$ cat src/rtl/store_byte_serializer_if.sv
// store_byte_serializer_if: store request and byte-wide memory write bus
interface store_byte_serializer_if #(parameter int ADDR_W = 32);
  logic              st_valid;
  logic              st_ready;
  logic [ADDR_W-1:0] st_addr;
  logic [31:0]       st_data;
  logic [1:0]        st_size;
  logic              busy;
  logic              mem_we;
  logic [ADDR_W-1:0] mem_addr;
  logic [7:0]        mem_wdata;
  logic              mem_ack;
  logic              done;
  logic              misalign;
  modport master (
    output st_valid, st_addr, st_data, st_size, mem_ack,
    input  st_ready, busy, mem_we, mem_addr, mem_wdata, done, misalign
  );
  modport slave (
    input  st_valid, st_addr, st_data, st_size, mem_ack,
    output st_ready, busy, mem_we, mem_addr, mem_wdata, done, misalign
  );
endinterface

$ cat src/rtl/store_byte_serializer.sv
// store_byte_serializer: splits an SB/SH/SW store into byte writes on an 8-bit memory port
module store_byte_serializer #(
  parameter int ADDR_W     = 32,
  parameter bit BIG_ENDIAN = 1
) (
  input logic clk,
  input logic rst,
  store_byte_serializer_if.slave bus
);
  typedef enum logic {IDLE, WRITE} state_t;
  state_t            state, state_n;
  logic [ADDR_W-1:0] addr_q;
  logic [31:0]       data_q;
  logic [1:0]        last_q, idx, idx_n, sel;
  logic              done_q, done_n, mis_q, mis_n, load, illegal;
  assign illegal = (bus.st_size == 2'b11) ||
                   (bus.st_size == 2'b01 && bus.st_addr[0]) ||
                   (bus.st_size == 2'b10 && bus.st_addr[1:0] != 2'b00);
  always_comb begin
    state_n = state;
    idx_n   = idx;
    done_n  = 1'b0;
    mis_n   = 1'b0;
    load    = 1'b0;
    if (state == IDLE && bus.st_valid) begin
      mis_n   = illegal;
      load    = !illegal;
      state_n = illegal ? IDLE : WRITE;
      idx_n   = 2'd0;
    end else if (state == WRITE && bus.mem_ack) begin
      done_n  = (idx == last_q);
      state_n = (idx == last_q) ? IDLE : WRITE;
      idx_n   = (idx == last_q) ? idx : idx + 2'd1;
    end
  end
  always_ff @(posedge clk) begin
    if (rst) begin
      state  <= IDLE;
      idx    <= 2'd0;
      done_q <= 1'b0;
      mis_q  <= 1'b0;
      addr_q <= '0;
      data_q <= '0;
      last_q <= 2'd0;
    end else begin
      state  <= state_n;
      idx    <= idx_n;
      done_q <= done_n;
      mis_q  <= mis_n;
      if (load) begin
        addr_q <= bus.st_addr;
        data_q <= bus.st_data;
        last_q <= {bus.st_size[1], bus.st_size[1] | bus.st_size[0]};
      end
    end
  end
  // big-endian sends the most significant byte of the field first
  assign sel           = BIG_ENDIAN ? last_q - idx : idx;
  assign bus.st_ready  = (state == IDLE);
  assign bus.busy      = (state == WRITE);
  assign bus.mem_we    = (state == WRITE);
  assign bus.mem_addr  = (state == WRITE) ? addr_q + {{(ADDR_W-2){1'b0}}, idx} : '0;
  assign bus.mem_wdata = (state == WRITE) ? data_q[{sel, 3'b000} +: 8] : 8'h00;
  assign bus.done      = done_q;
  assign bus.misalign  = mis_q;
endmodule

$ cat src/flat_wrapper.sv
// flat-port wrapper written by rule: the top's interface ports become plain ports
module store_byte_serializer_flat 
#(
  parameter int ADDR_W     = 32,
  parameter bit BIG_ENDIAN = 1
)
  (clk, rst, bus_st_valid, bus_st_addr, bus_st_data, bus_st_size, bus_mem_ack, bus_st_ready, bus_busy, bus_mem_we, bus_mem_addr, bus_mem_wdata, bus_done, bus_misalign);
  store_byte_serializer_if #(.ADDR_W(ADDR_W)) bus_i ();
  input logic clk;
  input logic rst;
  input wire logic [$bits(bus_i.st_valid)-1:0] bus_st_valid;
  input wire logic [$bits(bus_i.st_addr)-1:0] bus_st_addr;
  input wire logic [$bits(bus_i.st_data)-1:0] bus_st_data;
  input wire logic [$bits(bus_i.st_size)-1:0] bus_st_size;
  input wire logic [$bits(bus_i.mem_ack)-1:0] bus_mem_ack;
  output wire logic [$bits(bus_i.st_ready)-1:0] bus_st_ready;
  output wire logic [$bits(bus_i.busy)-1:0] bus_busy;
  output wire logic [$bits(bus_i.mem_we)-1:0] bus_mem_we;
  output wire logic [$bits(bus_i.mem_addr)-1:0] bus_mem_addr;
  output wire logic [$bits(bus_i.mem_wdata)-1:0] bus_mem_wdata;
  output wire logic [$bits(bus_i.done)-1:0] bus_done;
  output wire logic [$bits(bus_i.misalign)-1:0] bus_misalign;
  assign bus_i.st_valid = bus_st_valid;
  assign bus_i.st_addr = bus_st_addr;
  assign bus_i.st_data = bus_st_data;
  assign bus_i.st_size = bus_st_size;
  assign bus_i.mem_ack = bus_mem_ack;
  assign bus_st_ready = bus_i.st_ready;
  assign bus_busy = bus_i.busy;
  assign bus_mem_we = bus_i.mem_we;
  assign bus_mem_addr = bus_i.mem_addr;
  assign bus_mem_wdata = bus_i.mem_wdata;
  assign bus_done = bus_i.done;
  assign bus_misalign = bus_i.misalign;
  store_byte_serializer #(.ADDR_W(ADDR_W), .BIG_ENDIAN(BIG_ENDIAN)) u_core (.clk(clk), .rst(rst), .bus(bus_i));
endmodule
$ cat config.mk
export PLATFORM = ihp-sg13g2
export DESIGN_NAME = store_byte_serializer_flat
export DESIGN_NICKNAME = d
export VERILOG_FILES = /design/src/rtl/store_byte_serializer_if.sv /design/src/rtl/store_byte_serializer.sv /design/src/flat_wrapper.sv
export SDC_FILE = /design/constraint.sdc
export NUM_CORES = 1
export LEC_CHECK = 0
export BUFFER_PORTS_ARGS = -buffer_cell sg13g2_buf_2
export CORE_UTILIZATION = 54
export CTS_BUF_LIST = sg13g2_buf_8 sg13g2_buf_16
export DETAILED_ROUTE_END_ITERATION = 6
export PLACE_DENSITY = 0.82
export SLEW_MARGIN = 10
export SYNTH_ARGS = -nofsm -noshare
export SYNTH_HDL_FRONTEND = slang
export SYNTH_SLANG_ARGS = --single-unit
$ cat constraint.sdc
create_clock -name clk -period 1.3 [get_ports clk]
set_input_delay 0.065 -clock clk [delete_from_list [all_inputs] [get_ports clk]]
set_output_delay 0.065 -clock clk [all_outputs]
set_load 0.02 [all_outputs]
==> results of run 1 <==
cells by family (layout without fill, tap and decap cells):
family	after synthesis	in the layout	share of synthesized area
AOI/OAI and AO/OA	104	104	0.130
xor gates and xnor gates	36	36	0.0707
buffers and inverters	55	323	0.0653
DFF	71	71	0.471
muxes	1	1	0.00270
other	1	71	0.000982
and+or+nand+nor	239	239	0.260
layer usage:
metal   up-vias  wire (µm)  GRT usage
Metal1     2321          -          -
Metal2     2372      12000      0.336
Metal3      372       8340      0.159
Metal4        7       2470    0.00648
Metal5        -         13          0
final cells by class:
class,instances,area [µm²],share of cell area
sequential,71,3500,0.300
clock inverter,9,49.0,0.00421
tie,71,515,0.0443
multi-input combinational,380,3650,0.313
timing repair buffer,279,3090,0.265
clock buffer,17,749,0.0644
inverter,18,98.0,0.00841
critical path: stages (launching register included):
cell      delay [ns]
dfrbpq_1        0.18
nand4_1         0.19
buf_1           0.13
nor4_2          0.14
buf_4           0.15
buf_2           0.08
nand2_2         0.06
xnor2_1         0.09
and2_2          0.14
buf_8           0.08
cells in the mapped netlist:
library cell	number	area (µm²)
buf_1	18	131
tiehi	1	7.26
nand2_2	1	10.9
nand4_1	6	65.3
nor2_2	3	32.7
xnor2_1	27	392
o21ai_1	10	90.7
nor2b_1	4	36.3
buf_4	3	43.5
buf_2	13	118
nor3_1	14	127
buf_8	2	47.2
buf_16	1	45.4
nand3_1	6	54.4
and4_1	3	43.5
nor4_1	5	54.4
dfrbpq_1	71	3480
nor4_2	2	43.5
xor2_1	9	131
or4_1	1	14.5
mux2_2	1	20.0
nand2b_1	2	18.1
nor2_1	37	269
a22oi_1	9	97.6
inv_1	18	98.0
nand2_1	148	1070
and2_1	3	27.2
and3_1	4	50.8
a21oi_1	85	771
state kept, by name, summed over array words and instances (netlist names):
register             count
u_core.data_q           32
u_core.idx               2
u_core.bus.busy          1
u_core.last_q            2
u_core.bus.done          1
u_core.addr_q           32
u_core.bus.misalign      1
worst paths after layout:
kind	start	end	slack (ns)	depth (start not counted)
min	bus_st_size[0]	u_core.last_q[0]$_SDFFE_PP0P_	0.13	4
max reg2reg	u_core.bus.busy$_SDFFE_PP0P_	u_core.data_q[15]$_SDFFE_PP0P_	0.08	7
min reg2reg	u_core.addr_q[31]$_SDFFE_PP0P_	u_core.addr_q[31]$_SDFFE_PP0P_	0.31	2
max	u_core.addr_q[4]$_SDFFE_PP0P_	bus_mem_addr[13]	-0.30	9
power by group:
group / total (µW) / internal, µW / switching [µW]
logic: 634 / 301 / 333
registers: 3160 / 3100 / 57.7
clock network: 2650 / 1860 / 787
total: 6440 / 5260 / 1180
through the flow:
step / TNS [ns] / total power [µW] / instance area [µm²] / std cells
2_1_floorplan: 0 / 3410 / 7900 / 577
3_3_place_gp: 0 / 3580 / 9080 / 723
3_5_place_dp: -0.0149 / 3600 / 9080 / 723
4_1_cts: -5.99 / 6350 / 11300 / 831
5_1_grt: -10.07 / 6600 / 11600 / 845
6_report: -6.94 / 6440 / 11600 / 845
what timing repair did:
action | in CTS | in global routing
cloned | 0 | 0
pin swaps | 29 | 33
hold endpoints to repair | 67 | 1
gates resized for setup | 43 | 41
setup endpoints to repair | 35 | 80
hold buffers | 67 | 1
setup buffers | 15 | 14
==> reports/results.ini, run 1 <==
[placement]
dp_hpwl_um = 13000
place.gp.congestion = 0.542
dp_worst_setup_slack_ns = -0.0129
placement.io_buffers = 114

[power]
p_leak_uw = 0.224
ir_drop_mv = 10.3
powerDensity_mw_per_mm2 = 553

[global_routing]
first_global_vias = 4624
grt_max_degree = 17
overflow = 0
grt_pass1_wl_um = 31600
grtUsageTotal = 0.120
grt_antenna_before_repair = 0

[logic_synthesis]
synth_area_mm2 = 0.00739
syn_area_per_cell_um2 = 14.6
yosys_warnings = 1
yosysSeqAreaShare = 0.471
synth_cells = 507
synth-seq-cells = 71
synthDistinctLibCells = 29

[floorplan]
core-area_mm2 = 0.0132
start_util = 0.559
ios = 115
die_area_mm2 = 0.0231
die_y_um = 152
tap-cell-count = 0
rows = 30
die_w_um = 152

[sta]
hold_ws_ns = 0.131
fin_crit_sh = 1.23
fmax_mhz = 625
relSlewSlack = 0.914
finalSetupViolCount = 35
hold_viol_final = 0
worstMarginPinSlew_ns = 0.217
min_period_ns = 1.60
rsz0062_at_grt = true
fin_skew_ns = 0.00938
finalWorstSetupSlack_ns = -0.300
final_max_slew_viol_count = 0
drv_fanout = 1

[cts]
h-tree-depth = 4
clock_latency_ns = 0.30
clkSinkCount = 71
cts_tree = built
root_buffer = buf_8
cts_buffer_depth = 2
numCtsBuffers = 17
clk_pin_slew_worst_paths_ns = 0.03

[detailed_routing]
drt-pass1-iter-count = 4
drc = 0
vias_per_cell = 6.00
wire_per_inst_um = 27.0
antenna_left = 0
drt-total-wl_um = 22800
vias = 5072
drtIter0Drc = 471

[cells_and_area]
fill_cells = 342
diodes = 0
syn_to_final_growth_pct = 57.5
fin_util = 0.880
final_common_cell = nand2_1
layout.cells.most_common_list = 142 x nand2_1, 129 x buf_2, 76 x a21oi_1, 71 x tiehi, 68 x dlygate4sd3_1
drive_above_1_share = 0.264
nets = 908

[setup_path]
crit_path_start_kind = flip-flop
path_class = flip-flop to output pin
critPathMaxFanout = 7
end_kind = output pin
worst_ep_required_time_ns = 1.24
worstPathArrival_ns = 1.53

[outcome]
status = finished with violations
violations = max-fanout violations, negative setup slack

[hold_path]
hp-class = primary input to flip-flop

[flow_run]
cap_violations = 0

No activity file was read; power rests on OpenSTA's default activity.
==> run 2, diff against run 1 <==
Settings changed: SKIP_CTS_REPAIR_TIMING set to 1.
==> reports/results.ini, run 2 (synthesis results as in run 1) <==
[power]
ir_drop_mv = 10.6
p_sw_uw = 1170
seqPwrFrac = 0.492
powerDensity_mw_per_mm2 = 558
internal-power_uw = 5260
clock_power_share = 0.411
power_frac_comb = 0.097
p_leak_uw = 0.226
power.share.switching = 0.182

[setup_path]
rr_worst_depth = 6
critPathMaxFanout = 6
end_kind = output pin
worstPathArrival_ns = 1.57
path_class = flip-flop to output pin
worst_ep_required_time_ns = 1.24
rrSetupSlack_ns = -0.03
crit_path_start_kind = flip-flop

[placement]
place.gp.congestion = 0.542
placement.io_buffers = 114
dp_hpwl_um = 13000

[sta]
finalWorstSetupSlack_ns = -0.332
min_period_ns = 1.63
rsz0062_at_grt = true
worstMarginPinSlew_ns = 0.232
fin_skew_ns = 0.00161
fin_crit_sh = 1.26
finalSetupViolCount = 40
hold_viol_final = 0
fmax_mhz = 613
drv_fanout = 1
final_max_slew_viol_count = 0
relSlewSlack = 0.908
hold_ws_ns = 0.109

[cells_and_area]
final_common_cell = nand2_1
multi_input_comb_area_mm2 = 0.00360
fill_cells = 372
largest_registers = u_core.addr_q (32), u_core.data_q (32)
syn_to_final_growth_pct = 55.9
diodes = 0
regArea_mm2 = 0.00349
drive_above_1_share = 0.242
layout.cells.most_common_list = 144 x nand2_1, 131 x buf_2, 78 x a21oi_1, 71 x tiehi, 68 x dlygate4sd3_1
nets = 902
fin_util = 0.871

[detailed_routing]
drt-total-wl_um = 22600
vias_per_cell = 5.99
antenna_left = 0
drt-pass1-iter-count = 5
vias = 5024
route.metal3.wl_um = 8360
drt-metal2-wl_um = 11900
drc = 0
drtIter0Drc = 382
wire_per_inst_um = 26.9
wl_metal4_um = 2240

[floorplan]
start_util = 0.559
die_area_mm2 = 0.0231
rows = 30
ios = 115
tap-cell-count = 0
die_w_um = 152
die_y_um = 152
core-area_mm2 = 0.0132

[cts]
h-tree-depth = 4
clkSinkCount = 71
clock_latency_ns = 0.29
clk_pin_slew_worst_paths_ns = 0.03
numCtsBuffers = 17
cts_buffer_depth = 2
root_buffer = buf_8
cts_tree = built

[global_routing]
first_global_vias = 4032
grtUsageTotal = 0.0961
grt_pass1_wl_um = 25500
grt_max_degree = 17
grt_antenna_before_repair = 0
overflow = 0

[outcome]
status = finished with violations
violations = max-fanout violations, negative setup slack

[hold_path]
hold_path_depth = 4
hp-class = primary input to flip-flop

[flow_run]
cap_violations = 0

==> run 2: changes by cell type in the layout (fill, tap and decap cells not counted), moves of 4 or more <==
cell | before | now
buf_8 | 11 | 6
nor2_1 | 30 | 35
nor2_2 | 10 | 5
buf_4 | 7 | 3
==> run 2: worst max-delay path: stages, from the launching register on <==
cell      delay, ns
dfrbpq_1       0.18
nand4_1        0.17
buf_1          0.12
nor4_2         0.17
buf_2          0.16
nand3_1        0.13
xor2_1         0.15
nor2_1         0.07
buf_2          0.11
==> run 2: final timing paths <==
check,start,end
hold / removal,bus_st_size[0],u_core.last_q[0]$_SDFFE_PP0P_
setup reg to reg,u_core.bus.busy$_SDFFE_PP0P_,u_core.addr_q[21]$_SDFFE_PP0P_
hold reg to reg,u_core.data_q[0]$_SDFFE_PP0P_,u_core.data_q[0]$_SDFFE_PP0P_
setup / recovery,u_core.addr_q[2]$_SDFFE_PP0P_,bus_mem_addr[14]
==> run 2: area by class of cell <==
cell class,count,share of cell area
clock inverters,9,0.00425
repair buffers,273,0.262
flip-flops and latches,71,0.303
clock buffers,17,0.0650
multi-input cells,380,0.313
tie cells,71,0.0447
inverters,18,0.00850
==> run 2: stage by stage <==
stage          TNS, ns  worst slack, ns  power [µW]  instance area (µm²)  std cells
4_1_cts          -9.08           -0.351        6210                 9880        749
2_1_floorplan        0           0.0789        3410                 7900        577
5_1_grt         -13.64           -0.431        6590                11500        839
3_5_place_dp   -0.0149          -0.0129        3600                 9080        723
6_report         -8.40           -0.332        6430                11500        839
3_3_place_gp         0           0.0427        3580                 9080        723
==> run 2: power by group through the flow <==
| stage | Combinational [µW] | Sequential (µW) | Clock [µW] |
|---|---|---|---|
| 4_1_cts | 431 | 3150 | 2630 |
| 3_5_place_dp | 426 | 3170 | 0 |
| 3_3_place_gp | 415 | 3170 | 0 |
| 6_report | 626 | 3160 | 2640 |
| 2_1_floorplan | 245 | 3160 | 0 |
| 5_1_grt | 676 | 3170 | 2750 |
==> run 2: layer usage <==
metal | GRT usage | vias to the layer above | share of wire
Metal5 | 0 | - | 0.0025
Metal3 | 0.144 | 344 | 0.37
Metal2 | 0.254 | 2359 | 0.53
Metal1 | - | 2315 | -
Metal4 | 0 | 6 | 0.099
==> run 3, diff against run 2 <==
Settings changed: PLACE_DENSITY 0.82 to 0.8.
==> reports/results.ini, run 3 (synthesis results as in run 1) <==
[cts]
cts_tree = built
clk_pin_slew_worst_paths_ns = 0.03
h-tree-depth = 4
cts_buffer_depth = 2
numCtsBuffers = 17
root_buffer = buf_8
clock_latency_ns = 0.30
clkSinkCount = 71

[sta]
hold_ws_ns = -0.0172
worstMarginPinSlew_ns = 0.256
fin_skew_ns = 0.00842
fmax_mhz = 587
final_max_slew_viol_count = 0
relSlewSlack = 0.898
fin_crit_sh = 1.31
min_period_ns = 1.70
rsz0062_at_grt = true
finalSetupViolCount = 36
hold_viol_final = 1
finalWorstSetupSlack_ns = -0.403
setup-tns-final_ns = -9.58
drv_fanout = 1

[power]
ir_drop_mv = 10.7
powerDensity_mw_per_mm2 = 560
p_leak_uw = 0.216

[hold_path]
hp-class = primary input to flip-flop
hold_start = bus_st_data[15]

[detailed_routing]
antenna_left = 0
drc = 0
route.metal3.wl_um = 8080
wire_per_inst_um = 25.3
vias_per_cell = 5.69
drtIter0Drc = 424
drt-metal2-wl_um = 11300
drt-total-wl_um = 21200
drt-pass1-iter-count = 5
vias = 4766
wl_metal4_um = 1820

[floorplan]
tap-cell-count = 0
rows = 30
die_y_um = 152
die_area_mm2 = 0.0231
die_w_um = 152
ios = 115
start_util = 0.559
core-area_mm2 = 0.0132

[setup_path]
path_cells = nand4_1 > or4_1 > buf_8 > buf_1 > nor4_2 > xnor2_1 > nor2_1 > buf_2
path_class = flip-flop to output pin
crit_slowest_cell = or4_1
cpPeakStageDelay_ns = 0.25
worst_ep_required_time_ns = 1.24
critPathMaxFanout = 6
critPathTopFamily = simple AND/OR/NAND/NOR gates
crit_start = u_core.addr_q[6]$_SDFFE_PP0P_
r2r-start = u_core.bus.busy$_SDFFE_PP0P_
path_buf_inv = 3
crit_path_start_kind = flip-flop
end_kind = output pin
worstPathArrival_ns = 1.64

[cells_and_area]
syn_to_final_growth_pct = 54.7
regArea_mm2 = 0.00348
stdcell_count = 838
layout.cells.most_common_list = 146 x nand2_1, 133 x buf_2, 84 x a21oi_1, 71 x tiehi, 70 x dfrbpq_1
drive_above_1_share = 0.230
fill_cells = 437
largest_registers = u_core.addr_q (32), u_core.data_q (32)
multi_input_comb_area_mm2 = 0.00357
diodes = 0
fin_util = 0.865
nets = 901
final_common_cell = nand2_1

[placement]
dp_worst_setup_slack_ns = 0.00447
placement.io_buffers = 114
dp_hpwl_um = 13000
place.gp.congestion = 0.538
dp.cells = 728

[global_routing]
grt_pass1_wl_um = 26400
overflow = 0
first_global_vias = 4122
grt_max_degree = 17
grt_antenna_before_repair = 0
grtUsageTotal = 0.0985

[outcome]
status = finished with violations
violations = negative hold slack, max-fanout violations, negative setup slack

[flow_run]
cap_violations = 0

run 3: cell count changes in the layout (fill, tap and decap cells not counted), moves of 3 or more:
cell | previous run | this run
dfrbpq_1 | 62 | 70
a21oi_1 | 78 | 84
a21oi_2 | 7 | 1
nor2_2 | 5 | 8
nor2_1 | 35 | 32
dfrbpq_2 | 9 | 1
run 3: layout make-up:
class                   instances  share of cell area
multi-input cells             380               0.312
repair buffers                272               0.260
tie cells                      71              0.0451
flip-flops and latches         71               0.304
clock inverters                 9             0.00428
clock buffers                  17              0.0655
inverters                      18             0.00872
run 3: where the power goes:
group	internal (µW)	total [µW]	switching (µW)
combinational	293	606	313
sequential	3100	3150	55.9
clock	1860	2640	782
run 3: path summary, 6_finish.rpt:
check        slack, ns  cells past startpoint                             end
max              -0.40                      8                bus_mem_addr[27]
min              -0.02                      3  u_core.data_q[15]$_SDFFE_PP0P_
max reg2reg       0.05                      7  u_core.data_q[19]$_SDFFE_PP0P_
min reg2reg       0.30                      2  u_core.data_q[16]$_SDFFE_PP0P_
run 3: metal layers:
layer / up-vias / global-route usage / part of all wire
Metal5: - / 0 / 0.0011
Metal1: 2312 / - / -
Metal3: 289 / 0.147 / 0.38
Metal2: 2160 / 0.261 / 0.53
Metal4: 5 / 0 / 0.086
run 3: tightest hold or removal path, delay by kind of cell:
family / cells / cell delay, ns
simple gates: 1 / 0.04
compound gates: 1 / 0.07
buf+inv: 1 / 0.06
run 3: stage by stage:
step	instance area, µm²	total power, µW
global placement	9120	3590
global route	11400	6580
detailed placement	9120	3600
floorplan	7900	3410
CTS	9920	6260
finish	11400	6400
